### config.mk
export PLATFORM = ihp-sg13g2
export DESIGN_NAME = pipeline_controller
export DESIGN_NICKNAME = d
export VERILOG_FILES = /design/src/rtl/cpu_types_pkg.sv /design/src/rtl/pipeline_controller_hazard_detect.sv /design/src/rtl/pipeline_controller.sv
export SDC_FILE = /design/constraint.sdc
export NUM_CORES = 1
export LEC_CHECK = 0
export ABC_AREA = 1
export BUFFER_PORTS_ARGS = -buffer_cell sg13g2_buf_2
export CAP_MARGIN = 0
export CORE_ASPECT_RATIO = 1.2
export CORE_MARGIN = 20
export CORE_UTILIZATION = 39
export CTS_CLUSTER_DIAMETER = 120
export DETAILED_ROUTE_END_ITERATION = 10
export GPL_TIMING_DRIVEN = 0
export HOLD_SLACK_MARGIN = 0.05
export MAX_ROUTING_LAYER = Metal4
export PLACE_DENSITY = 0.73
export SLEW_MARGIN = 20
export SYNTH_ARGS = -nofsm -noshare
export SYNTH_HDL_FRONTEND = slang
export SYNTH_HIERARCHICAL = 1
export SYNTH_SLANG_ARGS = --single-unit
### constraint.sdc
create_clock -name CLK -period 1.8 [get_ports CLK]
set_input_delay 0.18 -clock CLK [delete_from_list [all_inputs] [get_ports CLK]]
set_output_delay 0.18 -clock CLK [all_outputs]
set_load 0.01 [all_outputs]
### src/rtl/cpu_types_pkg.sv
`default_nettype none
// ============================================================================
// Module : cpu_types_pkg
// Brief  : Shared CPU types: register index and pipeline controller states.
// Rev    : 1.0  initial release
// ============================================================================
package cpu_types_pkg;

  typedef logic [4:0] regbits_t;

  typedef enum logic [1:0] {
    RUN    = 2'd0,
    DWAIT  = 2'd1,
    DDONE  = 2'd2,
    HALTED = 2'd3
  } pipe_state_t;

endpackage : cpu_types_pkg
`default_nettype wire

### src/rtl/pipeline_controller_hazard_detect.sv
`default_nettype none
// ============================================================================
// Module : hazard_detect
// Brief  : Combinational load-use hazard detection between EX and ID.
// Rev    : 1.0  initial release
// ============================================================================
module hazard_detect
  import cpu_types_pkg::*;
(
  input  logic     memread_ex_i,
  input  regbits_t rd_ex_i,
  input  regbits_t rs1_id_i,
  input  regbits_t rs2_id_i,
  output logic     lu_o
);

  // x0 is hardwired zero, so a load targeting it never creates a dependency.
  assign lu_o = memread_ex_i && (rd_ex_i != '0) &&
                ((rd_ex_i == rs1_id_i) || (rd_ex_i == rs2_id_i));

endmodule : hazard_detect
`default_nettype wire

### src/rtl/pipeline_controller.sv
`default_nettype none
// ============================================================================
// Module : pipeline_controller
// Brief  : Advance/stall/flush sequencing, dmem arbitration and halt for the
//          5-stage pipeline.
// Rev    : 1.0  initial release
// ============================================================================
module pipeline_controller
  import cpu_types_pkg::*;
#(
  parameter int STALL_CNT_W   = 16,
  parameter bit HALT_ON_RESET = 1'b0
) (
  input  logic                   CLK,
  input  logic                   RST,
  input  logic                   ihit,
  input  logic                   dhit,
  input  logic                   memread_MEM,
  input  logic                   memwrite_MEM,
  input  logic                   halt_MEM,
  input  logic                   memread_EX,
  input  regbits_t               rd_EX,
  input  regbits_t               rs1_ID,
  input  regbits_t               rs2_ID,
  input  logic                   flush_IF_ID_pc,
  input  logic                   flush_ID_EX_pc,
  input  logic                   flush_EX_MEM_pc,
  output logic                   pipeline_ctrl,
  output logic                   PCWrite,
  output logic                   en_IF_ID,
  output logic                   en_ID_EX,
  output logic                   en_EX_MEM,
  output logic                   en_MEM_WB,
  output logic                   flush_IF_ID,
  output logic                   flush_ID_EX,
  output logic                   flush_EX_MEM,
  output logic                   dREN,
  output logic                   dWEN,
  output logic                   halt,
  output logic [STALL_CNT_W-1:0] stall_cnt
);

  pipe_state_t            state_q, state_d;
  logic [STALL_CNT_W-1:0] stall_cnt_q;
  logic                   lu;
  logic                   mem_op;
  logic                   dmem_ok;
  logic                   redirect;
  logic                   req_phase;

  hazard_detect u_hazard_detect (
    .memread_ex_i (memread_EX),
    .rd_ex_i      (rd_EX),
    .rs1_id_i     (rs1_ID),
    .rs2_id_i     (rs2_ID),
    .lu_o         (lu)
  );

  assign mem_op    = memread_MEM | memwrite_MEM;
  assign dmem_ok   = !mem_op | dhit | (state_q == DDONE);
  assign redirect  = flush_IF_ID_pc | flush_ID_EX_pc | flush_EX_MEM_pc;
  assign req_phase = (state_q == RUN) || (state_q == DWAIT);

  always_comb begin
    state_d       = state_q;
    pipeline_ctrl = 1'b0;
    PCWrite       = 1'b0;
    en_IF_ID      = 1'b0;
    en_ID_EX      = 1'b0;
    en_EX_MEM     = 1'b0;
    en_MEM_WB     = 1'b0;
    flush_IF_ID   = 1'b0;
    flush_ID_EX   = 1'b0;
    flush_EX_MEM  = 1'b0;
    dREN          = 1'b0;
    dWEN          = 1'b0;
    halt          = (state_q == HALTED);

    if (RST) begin
      // Requests are withdrawn in the reset cycle itself, even mid-DWAIT.
      halt = HALT_ON_RESET;
    end else begin
      pipeline_ctrl = ihit & dmem_ok & (state_q != HALTED);
      dREN          = memread_MEM & req_phase;
      dWEN          = memwrite_MEM & req_phase;

      if (pipeline_ctrl) begin
        PCWrite      = lu & !redirect;
        en_IF_ID     = !(lu & !redirect);
        en_ID_EX     = 1'b1;
        en_EX_MEM    = 1'b1;
        en_MEM_WB    = 1'b1;
        flush_IF_ID  = flush_IF_ID_pc;
        flush_ID_EX  = flush_ID_EX_pc | (lu & !redirect);
        flush_EX_MEM = flush_EX_MEM_pc;
      end

      case (state_q)
        RUN, DWAIT: begin
          if (pipeline_ctrl)
            state_d = halt_MEM ? HALTED : RUN;
          else if (dhit && !ihit)
            state_d = DDONE;
          else if (mem_op && !dhit)
            state_d = DWAIT;
        end
        DDONE: begin
          if (pipeline_ctrl)
            state_d = halt_MEM ? HALTED : RUN;
        end
        HALTED:  state_d = HALTED;
        default: state_d = RUN;
      endcase
    end
  end

  always_ff @(posedge CLK) begin
    if (RST) begin
      state_q <= HALT_ON_RESET ? HALTED : RUN;
    end else begin
      state_q <= state_d;
    end
  end

  // Saturating: holds at all-ones instead of wrapping back to zero.
  always_ff @(posedge CLK) begin
    if (RST) begin
      stall_cnt_q <= '0;
    end else if (!pipeline_ctrl && (state_q != HALTED) && !(&stall_cnt_q)) begin
      stall_cnt_q <= stall_cnt_q + 1'b1;
    end
  end

  assign stall_cnt = stall_cnt_q;

endmodule : pipeline_controller
`default_nettype wire

# Yosys cells after proc, flatten, opt, wreduce, memory -nomap -nowiden
# Cells that the tools add are included.
# totals
inputBits	26
wordCells	64
regBits	18
out_inout_bits	28
# op_classes
eq_ne	8
add_sub_neg	1
n_mux	22
bitwise	11
n_reduce_logical	20
# ops
op	count
$add A16 B1 Y16 const B	1
$mux W1	16
$reduce_and A16 Y1	1
$eq A5 B5 Y1	2
$mux W2	5
$logic_not A1 Y1	7
$logic_and A1 B1 Y1	6
$or A1 B1 Y1	6
$pmux W2 S3	1
$and A1 B1 Y1	5
$reduce_bool A5 Y1	1
$eq A2 B2 Y1 const B	2
$ne A4 B4 Y1 const B	1
$eq A2 B1 Y1 const B	1
$logic_not A2 Y1	1
$logic_or A1 B1 Y1	2
$ne A2 B1 Y1 const B	1
$ne A2 B2 Y1 const B	1
$reduce_and A2 Y1	1
$reduce_or A2 Y1	1

# Depth between registers and ports, before layout
# Gate-level depths: netlist of run 1.
# depth
depth_word	10
mapped_depth	12
mapped_depth_nobuf	11

# Hierarchy
# Netlist of run 1, hierarchy kept.
# modules_own_cells
module	area_per_inst_um2	cells_each	instances	seq_area_each_um2
pipeline_controller	2128.3	157	1	881.8
hazard_detect	284.9	30	1	0.0

# Least setup slack after synthesis of run 1
# Ideal clock, no wire load.
# synth_timing
path_kind	reg2reg
from	register stall_cnt_q[0], in the netlist stall_cnt[0]
to	register stall_cnt_q[9], in the netlist stall_cnt[9]
t_arrival_ps	1546
stages_incl_launch_ff	13
setup_time_ps	119
path_buffers	1
t_required_ps	1681
synth_period_minus_slack_ps	1664
path_slack_ps	136
cell_sequence	dfrbpq_1 > nand2_2 > nor3_2 > nand4_1 > nor3_2 > nand4_1 > nor3_2 > nand3_1 > buf_4 > nand2_2 > inv_4 > nor2_1 > nor2_1
# synth_between
elab_chain_len	3
word_cells_on_any_way	4
classes_between	add/sub: 1; reduce/logical: 3
# synth_lines
element	line_no	source
from (decl)	pipeline_controller.sv:44	logic [STALL_CNT_W-1:0] stall_cnt_q;
from (signal assigned)	pipeline_controller.sv:130	stall_cnt_q <= stall_cnt_q + 1'b1;
branches (longest 3 deep; another with $add A16 B1 Y16)	-	
# Parallel ways; which one is timed is not known.
# A chain may end at the register's enable or synchronous reset.

# Worst setup path in the final report of run 1
# layout_timing
from	register stall_cnt_q[1], in the netlist stall_cnt[1]
to	register stall_cnt_q[8], in the netlist stall_cnt[8]
# The elaborated chain is that of the path after synthesis.

==> metrics.cfg, run 1 <==
[global_route]
antenna_found_initial = 0
grt_max_degree = 9
grt_pass1_wl_um = 8990
grt_pass1_vias = 1416
grt_overflow = 0
grt_usage_pct = 8.12

[cells_and_area]
antenna_cells = 0
areaGrowthSynthToFinish_pct = 38.3
final_cells = 292
drive_gt1_share_pct = 26.7
fin_nets = 318

[power]
power_w = 0.00103
ir_drop_mv = 1.71
leakagePower_nw = 177
p_per_area_nw_per_um2 = 310

[floorplanning]
die_h_um = 126
start_util_pct = 40.6
core_um2 = 5950
fp.dieW_um = 112
core.rowCount = 22
taps = 0
io_pins = 54
die-area_um2 = 14100

[synth]
yosys.area.top_type = dfrbpq_1
netlist_top_cells_area = dfrbpq_1, nor2_1, xnor2_1, nand3_1, nand2_1
synth_area_per_cell_um2 = 12.9
synth_commonest_cells = nor2_1, nand2_1, nand3_1
synthMuxAreaShare_pct = 0
ys_types = 26
yosysSeqAreaShare_pct = 36.5
synth_xor_area_share_pct = 10.8
synth_warnings = 4
syn_area_um2 = 2410
synth_compound_area_share_pct = 7.22
yosys.cell_count.top_type = nor2_1
synth_seq_cells = 18
synth_comb_area_leader = simple AND/OR/NAND/NOR gates
synth-simple-area-share_pct = 36.5
netlist_instances = 187
netlist.area_leader.share_pct = 36.5
synthFlopType = dfrbpq_1

[detailed_routing]
drtAntennaViolNets = 0
drtIter0Drc = 81
dr_wl_metal3_um = 2370
maxUsedRoutingLayer = Metal4
drc = 0
vias = 1419
drt_wl_total_um = 5780
firstDrtPassIters = 4
routed_via_density = 4.86
wl_metal4_um = 128
wire_per_inst_um = 19.8
drt-metal2-wl_um = 3280

[cts]
worstSkewPairLatency_ps = 190
cts_num_sinks = 18
htreeDepth = 2
clk_pin_slew_ps = 40
clockBufferDepth = 2
cts_root_buf = buf_4
cts_buffers = 5
cts_tree = done

[setup_path]
cp_slowest_cell = dfrbpq_2
crit_path_end = stall_cnt[8]
crit_required_ps = 1870
cp_slowest_stage_delay_ps = 210
crit_fanout = 4
cp_num_cells = 18
path_delay_family = buffers and inverters
timing.rr.start = stall_cnt[1]
crit_arrival_ps = 1730
ff2ff_path_depth = 18
path_buf_inv = 10
crit_chain = nand2_2, nor3_2, nand4_1, buf_1, buf_1, buf_1, buf_1, buf_1, buf_1, buf_1, buf_1, buf_1, buf_1, o21ai_1, nand2b_1, nand3_1, nand2_1, nor2_2
reg2reg_slack_ps = 140
rr_endpoint = stall_cnt[8]
critPathKind = flip-flop to flip-flop
worstSetupStartpoint = stall_cnt[1]
endpoint_kind = flip-flop
cp-start-kind = flip-flop
cpMostUsedCell = buf_1

[placement]
dp_hpwl_um = 4430
place.gp.congestion = 0.744
dpl.cell_count = 261
port_buffers = 52

[timing]
fin_worst_skew_ps = 5.91
period_needed_ps = 1660
fmax_ghz = 0.603
holdWs_ps = 159
layout_worst_path_cycle_share_pct = 92.1
drv_slew = 0
setup_viol = 0
finalHoldViolations = 0
slew_headroom_pct = 90.9
tightest_slew_ps = 229
fin_setup_tns_ps = 0
drv_fanout = 0

[run_status]
status = finished, final reports clean

[flow_run]
maxCapViolations = 0

[min_path]
hp-class = input port to flip-flop

-- per-stage QoR --
step	setup WS (ps)	area [µm²]	util, %
floorplan	136	2540	-
global placement	-98.5	3010	50.6
detailed placement	-289	3040	51.2
CTS	24.6	3260	54.9
global route	-39.5	3340	56.1
finish	142	3340	56.1
-- what timing repair did --
| item | in CTS | in global routing |
|---|---|---|
| pin swaps | 5 | 9 |
| hold endpoints to repair | 0 | 0 |
| gates resized for setup | 3 | 8 |
| setup buffers | 19 | 8 |
| cloned | 0 | 0 |
| hold buffers | 0 | 0 |
| setup endpoints to repair | 15 | 13 |
-- area by class of cell --
| class | instances | area, µm² |
|---|---|---|
| buffer | 8 | 90.7 |
| clock buffer | 5 | 72.6 |
| timing repair buffer | 81 | 706 |
| inverter | 20 | 118 |
| sequential | 18 | 889 |
| fill | 359 | 2610 |
| clock inverter | 2 | 10.9 |
| multi-input combinational | 140 | 1320 |
| tie | 18 | 131 |
-- sequential cells by signal (all words and copies together) (netlist names) --
name / flops
stall_cnt: 16
state_q: 2
-- where the power goes --
part / internal, W / switching, W
Combinational: 0.000101 / 0.000119
Sequential: 0.000589 / 0.0000202
Clock: 0.000105 / 0.0000996
-- logic make-up (layout without fill, tap and decap cells) --
| logic type | count (synthesis) | after routing |
|---|---|---|
| AOI/OAI and AO/OA | 18 | 18 |
| DFF | 18 | 18 |
| and+or+nand+nor | 104 | 104 |
| other | 1 | 18 |
| xor gates and xnor gates | 18 | 18 |
| buffers and inverters | 28 | 116 |
-- cells in the final DEF, fill, tap and decap left out, types with 3 or more instances in the layout --
cell / synthesis / routed
buf_2: 1 / 53
nor2_1: 36 / 35
buf_1: 4 / 31
nand2_1: 24 / 24
nand3_1: 20 / 20
inv_1: 18 / 19
tiehi: 1 / 18
xnor2_1: 16 / 16
dfrbpq_1: 18 / 14
a21oi_1: 10 / 10
buf_4: 2 / 8
o21ai_1: 6 / 6
nand2b_1: 5 / 5
nor2b_1: 4 / 4
dfrbpq_2: 0 / 4
and3_1: 3 / 3
nand4_1: 3 / 3
nand2_2: 3 / 3
nor3_2: 3 / 3
-- per-layer routing --
layer   vias up  GRT usage (%)
Metal2      591           16.1
Metal4        0              0
Metal3       31           8.25
Metal1      797              -
Metal5        -              -
-- worst min path at each step --
| stage | startpoint | end | depth (start not counted) |
|---|---|---|---|
| floorplan | state_q[0] | state_q[0] | 2 |
| global placement | stall_cnt[15] | stall_cnt[15] | 2 |
| detailed placement | stall_cnt[3] | stall_cnt[3] | 2 |
| CTS | RST | stall_cnt[10] | 2 |
| global route | RST | stall_cnt[10] | 2 |
| finish | RST | stall_cnt[10] | 2 |
Note: power is estimated with default switching activity, not from simulation.
==> run 2: changes to the inputs <==
- clock period: 1.8 -> 1.6 ns (I/O delays scaled with it)
==> run 2 against run 1 <==
The flow now finishes with violations (setup timing). Maximum frequency is 1.8% higher. Total power rose by 15%. Via count fell by 2.3%. Routed wire length shrank 2.9%. Register-to-register slack got worse by 170 ps. Cell area up 2.9%.
==> metrics.cfg, run 2 (synthesized netlist as in run 1, its figures left out) <==
[run_status]
status = finished with violations  ; was finished, final reports clean
failed_checks = setup timing

[power]
p_per_area_nw_per_um2 = 345  ; was 310 nW/µm²
leakagePower_nw = 173  ; was 177 nW
ir_drop_mv = 2.39  ; was 1.71 mV

[cts]
clockBufferDepth = 2  ; unchanged
clk_pin_slew_ps = 40  ; about the same
cts_root_buf = buf_4  ; unchanged
worstSkewPairLatency_ps = 190  ; about the same
cts_buffers = 5  ; unchanged
cts_tree = done  ; unchanged
cts_num_sinks = 18  ; unchanged
htreeDepth = 2  ; unchanged

[placement]
dp_hpwl_um = 4340  ; was 4430 µm
port_buffers = 52  ; unchanged
placed_area_um2 = 3050  ; was 3040 µm²
place.gp.congestion = 0.752  ; was 0.744

[floorplanning]
fp.dieW_um = 112  ; unchanged
core_um2 = 5950  ; unchanged
start_util_pct = 40.6  ; unchanged
die-area_um2 = 14100  ; unchanged
die_h_um = 126  ; unchanged
core.rowCount = 22  ; unchanged
taps = 0  ; unchanged
io_pins = 54  ; unchanged

[timing]
fmax_ghz = 0.614  ; was 0.603 GHz
slew_headroom_pct = 91.6  ; was 90.9%
setup_viol = 8  ; was 0
finalHoldViolations = 0  ; unchanged
period_needed_ps = 1630  ; was 1660 ps
layout_worst_path_cycle_share_pct = 102  ; was 92.1%
fin_worst_skew_ps = 4.75  ; was 5.91 ps
drv_fanout = 0  ; unchanged
grt_setup_unrepaired = yes
holdWs_ps = 162  ; was 159 ps
fin_setup_tns_ps = -160  ; was 0 ps
tightest_slew_ps = 211  ; was 229 ps
setup_ws_ps = -29.6  ; was 142 ps
drv_slew = 0  ; unchanged

[setup_path]
path_buf_inv = 4  ; was 10
path_delay_family = simple AND/OR/NAND/NOR gates  ; was buffers and inverters
cpMostUsedCell = nor3_2  ; was buf_1
cp-start-kind = flip-flop  ; unchanged
cp_slowest_cell = dfrbpq_2  ; unchanged
critPathKind = flip-flop to flip-flop  ; unchanged
cp_slowest_stage_delay_ps = 200  ; was 210 ps
crit_chain = nand2_2, nor3_2, nand4_1, nor3_2, nand4_1, buf_2, nor3_2, nand3_1, buf_4, buf_8, buf_16, nand3_1, nand2_1, nor2_1  ; was nand2_2, nor3_2, nand4_1, buf_1, buf_1, buf_1, buf_1, buf_1, buf_1, buf_1, buf_1, buf_1, buf_1, o21ai_1, nand2b_1, nand3_1, nand2_1, nor2_2
endpoint_kind = flip-flop  ; unchanged
crit_fanout = 8  ; was 4
crit_required_ps = 1670  ; was 1870 ps
crit_arrival_ps = 1700  ; was 1730 ps

[cells_and_area]
most-common-layout-cells = buf_2, nor2_1, buf_1, nand2_1, nand3_1  ; unchanged
areaGrowthSynthToFinish_pct = 42.4  ; was 38.3%
mostFrequentLayoutCell = buf_2  ; unchanged
fin_util_pct = 57.8  ; was 56.1%
design_area_um2 = 3440  ; was 3340 µm²
fin_nets = 313  ; was 318
drive_gt1_share_pct = 32.3  ; was 26.7%
final.fill_count = 359  ; unchanged
antenna_cells = 0  ; unchanged
largest_register_ffs = 16  ; unchanged

[detailed_routing]
drc = 0  ; unchanged
drt_wl_total_um = 5610  ; was 5780 µm
firstDrtPassIters = 4  ; unchanged
drtIter0Drc = 71  ; was 81
routed_via_density = 4.82  ; was 4.86
drtAntennaViolNets = 0  ; unchanged
wire_per_inst_um = 19.5  ; was 19.8 µm
vias = 1387  ; was 1419

[global_route]
grt_pass1_vias = 1437  ; was 1416
antenna_found_initial = 0  ; unchanged
grt_usage_pct = 8.00  ; was 8.12%
grt_pass1_wl_um = 8800  ; was 8990 µm
grt_max_degree = 9  ; unchanged
grt_overflow = 0  ; unchanged

[flow_run]
maxCapViolations = 0  ; unchanged

[min_path]
hp-class = input port to flip-flop  ; unchanged

==> run 2: final cells by class <==
class | instances | area, µm² | area share [%]
plain buffers | 8 | 90.7 | 2.64
clock buffers | 6 | 79.8 | 2.32
clock inverters | 2 | 10.9 | 0.317
inverters | 20 | 120 | 3.48
multi-input cells | 140 | 1370 | 39.8
flip-flops and latches | 18 | 887 | 25.8
tie cells | 18 | 131 | 3.80
repair buffers | 76 | 749 | 21.8
==> run 2: metal layers <==
metal   global-route usage [%]  wire length (µm)
Metal5                       -                 0
Metal4                       0               148
Metal3                    9.15              2520
Metal2                    14.4              2940
==> run 2: timing repair <==
| item | CTS | global route |
|---|---|---|
| setup endpoints to repair | 16 | 16 |
| gates resized for setup | 14 | 11 |
| hold buffers | 0 | 0 |
| cloned | 0 | 0 |
| pin swaps | 9 | 15 |
| setup buffers | 18 | 3 |
| hold endpoints to repair | 0 | 0 |
==> run 2: where the power goes <==
part | internal (W) | total (W) | switching (W)
Clock | 0.000125 | 0.000233 | 0.000107
Sequential | 0.000662 | 0.000683 | 0.0000214
Combinational | 0.000130 | 0.000270 | 0.000140
==> run 2: worst paths after layout <==
kind	start	end	slack (ps)	depth (start not counted)
worst min register to register	stall_cnt[2]	stall_cnt[2]	320	2
worst max-delay path	stall_cnt[1]	stall_cnt[4]	-30	14
worst max register to register	stall_cnt[1]	stall_cnt[4]	-30	14
worst min-delay path	RST	stall_cnt[10]	160	2
==> run 2: through the flow <==
| step | instances | power (W) | setup slack (ps) |
|---|---|---|---|
| 2_1_floorplan | 204 | 0.000831 | -22.5 |
| 3_3_place_gp | 256 | 0.000915 | -266 |
| 3_5_place_dp | 261 | 0.000926 | -423 |
| 4_1_cts | 287 | 0.00118 | -66.4 |
| 5_1_grt | 288 | 0.00125 | -187 |
| 6_report | 288 | 0.00119 | -29.6 |
==> run 3: changes to the inputs <==
- CORE_ASPECT_RATIO: 1.2 -> 0.8
==> run 3 against run 2 <==
The flow now finishes without violations. Combinational power increased by 10%. Largest cell class unchanged. Count of clock-buffer cells in the layout down 1. Maximum frequency up 2.2%. First-iteration DRC count is 41% higher. Routed wire length is 11% higher. Sequential cell count did not move. Non-clock buffer count increased by 22. Clock skew up 2.0 ps. Critical endpoint is now stall_cnt[6]. Critical path depth unchanged. Register-to-register slack better by 40 ps.
==> metrics.cfg, run 3 (synthesized netlist as in run 1, its figures left out) <==
[placement]
place.gp.congestion = 0.655  ; was 0.752
port_buffers = 52  ; unchanged
dp_hpwl_um = 4240  ; was 4340 µm
dpl.cell_count = 261  ; unchanged

[setup_path]
cp_slowest_cell = dfrbpq_2  ; unchanged
path_buf_inv = 5  ; was 4
cp-start-kind = flip-flop  ; unchanged
crit_chain = inv_4, nor3_2, nand4_1, buf_2, nor3_2, nand4_1, nor3_2, nand3_1, buf_4, nand2_2, inv_4, buf_8, nor2_1, nor2_2  ; was nand2_2, nor3_2, nand4_1, nor3_2, nand4_1, buf_2, nor3_2, nand3_1, buf_4, buf_8, buf_16, nand3_1, nand2_1, nor2_1
crit_arrival_ps = 1670  ; was 1700 ps
crit_fanout = 8  ; unchanged
critPathKind = flip-flop to flip-flop  ; unchanged
cp_slowest_stage_delay_ps = 210  ; was 200 ps
cpMostUsedCell = nor3_2  ; unchanged
endpoint_kind = flip-flop  ; unchanged
path_delay_family = simple AND/OR/NAND/NOR gates  ; unchanged
crit_required_ps = 1680  ; was 1670 ps

[cts]
cts_root_buf = buf_4  ; unchanged
worstSkewPairLatency_ps = 190  ; about the same
cts_num_sinks = 18  ; unchanged
clk_pin_slew_ps = 40  ; about the same
htreeDepth = 2  ; unchanged
cts_tree = done  ; unchanged
clockBufferDepth = 2  ; unchanged
cts_buffers = 5  ; unchanged
cts_hold_buf = 0  ; unchanged

[power]
power.switching_w = 0.000289  ; was 0.000268 W
p_int_w = 0.000924  ; was 0.000917 W
power_frac_comb_pct = 24.6  ; was 22.8%
p_per_area_nw_per_um2 = 337  ; was 345 nW/µm²
swShare_pct = 23.8  ; was 22.6%
clkPwrFrac_pct = 19.0  ; was 19.6%
ir_drop_mv = 3.04  ; was 2.39 mV
leakagePower_nw = 151  ; was 173 nW
seq_power_share_pct = 56.4  ; was 57.6%
power_w = 0.00121  ; was 0.00119 W

[detailed_routing]
dr_wl_metal3_um = 2360  ; was 2520 µm
drc = 0  ; unchanged
routed_via_density = 4.95  ; was 4.82
firstDrtPassIters = 4  ; unchanged
drtAntennaViolNets = 0  ; unchanged
drt-metal2-wl_um = 3370  ; was 2940 µm
vias = 1529  ; was 1387
wire_per_inst_um = 20.2  ; was 19.5 µm
wl_metal4_um = 517  ; was 148 µm
drtIter0Drc = 100  ; was 71
drt_wl_total_um = 6250  ; was 5610 µm

[cells_and_area]
fin_nets = 335  ; was 313
mostFrequentLayoutCell = buf_2  ; unchanged
most-common-layout-cells = buf_2, buf_1, nor2_1, nand2_1, nand3_1  ; was buf_2, nor2_1, buf_1, nand2_1, nand3_1
final.fill_count = 294  ; was 359
drive_gt1_share_pct = 32.0  ; was 32.3%
final_cells = 309  ; was 288
largest_register_ffs = 16  ; unchanged
fin_util_pct = 64.1  ; was 57.8%
antenna_cells = 0  ; unchanged
areaGrowthSynthToFinish_pct = 49.2  ; was 42.4%

[global_route]
grt_pass1_vias = 1518  ; was 1437
grt_max_degree = 9  ; unchanged
grt_usage_pct = 8.55  ; was 8.00%
antenna_found_initial = 0  ; unchanged
grt_use_metal3_pct = 8.69  ; was 9.15%
grt_overflow = 0  ; unchanged
gr-usage-metal4_pct = 0.131  ; was 0%
busiest_layer = Metal2  ; unchanged
grt_pass1_wl_um = 9560  ; was 8800 µm
grt_util_metal2_pct = 16.8  ; was 14.4%

[floorplanning]
start_util_pct = 43.0  ; was 40.6%
fp.dieW_um = 128  ; was 112 µm
die_h_um = 110  ; was 126 µm
die-area_um2 = 14100  ; about the same
io_pins = 54  ; unchanged
core.rowCount = 17  ; was 22
taps = 0  ; unchanged
core_um2 = 5610  ; was 5950 µm²

[min_path]
hp-class = input port to flip-flop  ; unchanged

[timing]
drv_fanout = 0  ; unchanged
period_needed_ps = 1590  ; was 1630 ps
layout_worst_path_cycle_share_pct = 99.6  ; was 102%
slew_headroom_pct = 91.6  ; about the same
fmax_ghz = 0.627  ; was 0.614 GHz
finalHoldViolations = 0  ; unchanged
grt_setup_unrepaired = yes  ; unchanged
drv_slew = 0  ; unchanged
fin_worst_skew_ps = 6.73  ; was 4.75 ps
setup_viol = 0  ; was 8
tightest_slew_ps = 211  ; about the same

[run_status]
status = finished, final reports clean  ; was finished with violations

[flow_run]
maxCapViolations = 0  ; unchanged

run 3: cell types whose count changed in the layout (fill, tap and decap cells not counted):
cell / before / now
buf_1: 23 / 41
buf_2: 55 / 57
buf_8: 2 / 4
nor2_1: 32 / 30
nor2_2: 4 / 6
buf_16: 2 / 1
dfrbpq_1: 15 / 14
dfrbpq_2: 3 / 4
inv_2: 3 / 2
inv_4: 1 / 2
run 3: final cells by class:
class                   count  area [µm²]  share of cell area, %
multi-input cells         140        1380                   38.2
inverters                  20         123                   3.43
clock buffers               5        72.6                   2.02
tie cells                  18         131                   3.63
flip-flops and latches     18         889                   24.7
clock inverters             2        10.9                  0.302
plain buffers               8        90.7                   2.52
repair buffers             98         907                   25.2
run 3: worst register-to-register path, stage delays in order, from the launching register on:
cell	delay, ps
dfrbpq_2	210
inv_4	40
nor3_2	110
nand4_1	110
buf_2	110
nor3_2	80
nand4_1	180
nor3_2	120
nand3_1	100
buf_4	110
nand2_2	70
inv_4	50
buf_8	80
nor2_1	70
nor2_2	50
run 3: power by group through the flow:
stage / clock, W / sequential [W] / combinational [W]
3_3_place_gp: 0 / 0.000692 / 0.000224
6_report: 0.000230 / 0.000684 / 0.000298
3_5_place_dp: 0 / 0.000692 / 0.000233
4_1_cts: 0.000229 / 0.000681 / 0.000275
5_1_grt: 0.000250 / 0.000688 / 0.000330
2_1_floorplan: 0 / 0.000694 / 0.000137
run 3: repair_timing:
action                     in CTS  in global routing
pin swaps                      12                 15
resized for setup              16                 13
setup buffers                  55                  6
setup endpoints to repair      16                 16
run 3: final timing paths:
path	slack [ps]	endpoint	depth (start not counted)	from
setup reg to reg	6	stall_cnt[6]	14	stall_cnt[2]
hold reg to reg	320	stall_cnt[15]	2	stall_cnt[15]
hold / removal	140	stall_cnt[13]	2	RST
setup / recovery	6	stall_cnt[6]	14	stall_cnt[2]
run 3: per-layer routing:
layer   vias up  share of wire (%)
Metal4        0                8.3
Metal5        -                  0
Metal2      630                 54
Metal1      835                  -
Metal3       64                 38
run 3: stage by stage:
| stage | hold slack (ps) | cell area, µm² | TNS, ps | worst slack, ps |
|---|---|---|---|---|
| detailed placement | 307 | 3050 | -5930 | -459 |
| global route | 131 | 3600 | -1010 | -91.5 |
| global placement | 308 | 3010 | -4000 | -281 |
| CTS | 134 | 3560 | -522 | -67.5 |
| finish | 139 | 3600 | 0 | 5.89 |
| floorplan | 296 | 2540 | -223 | -22.5 |
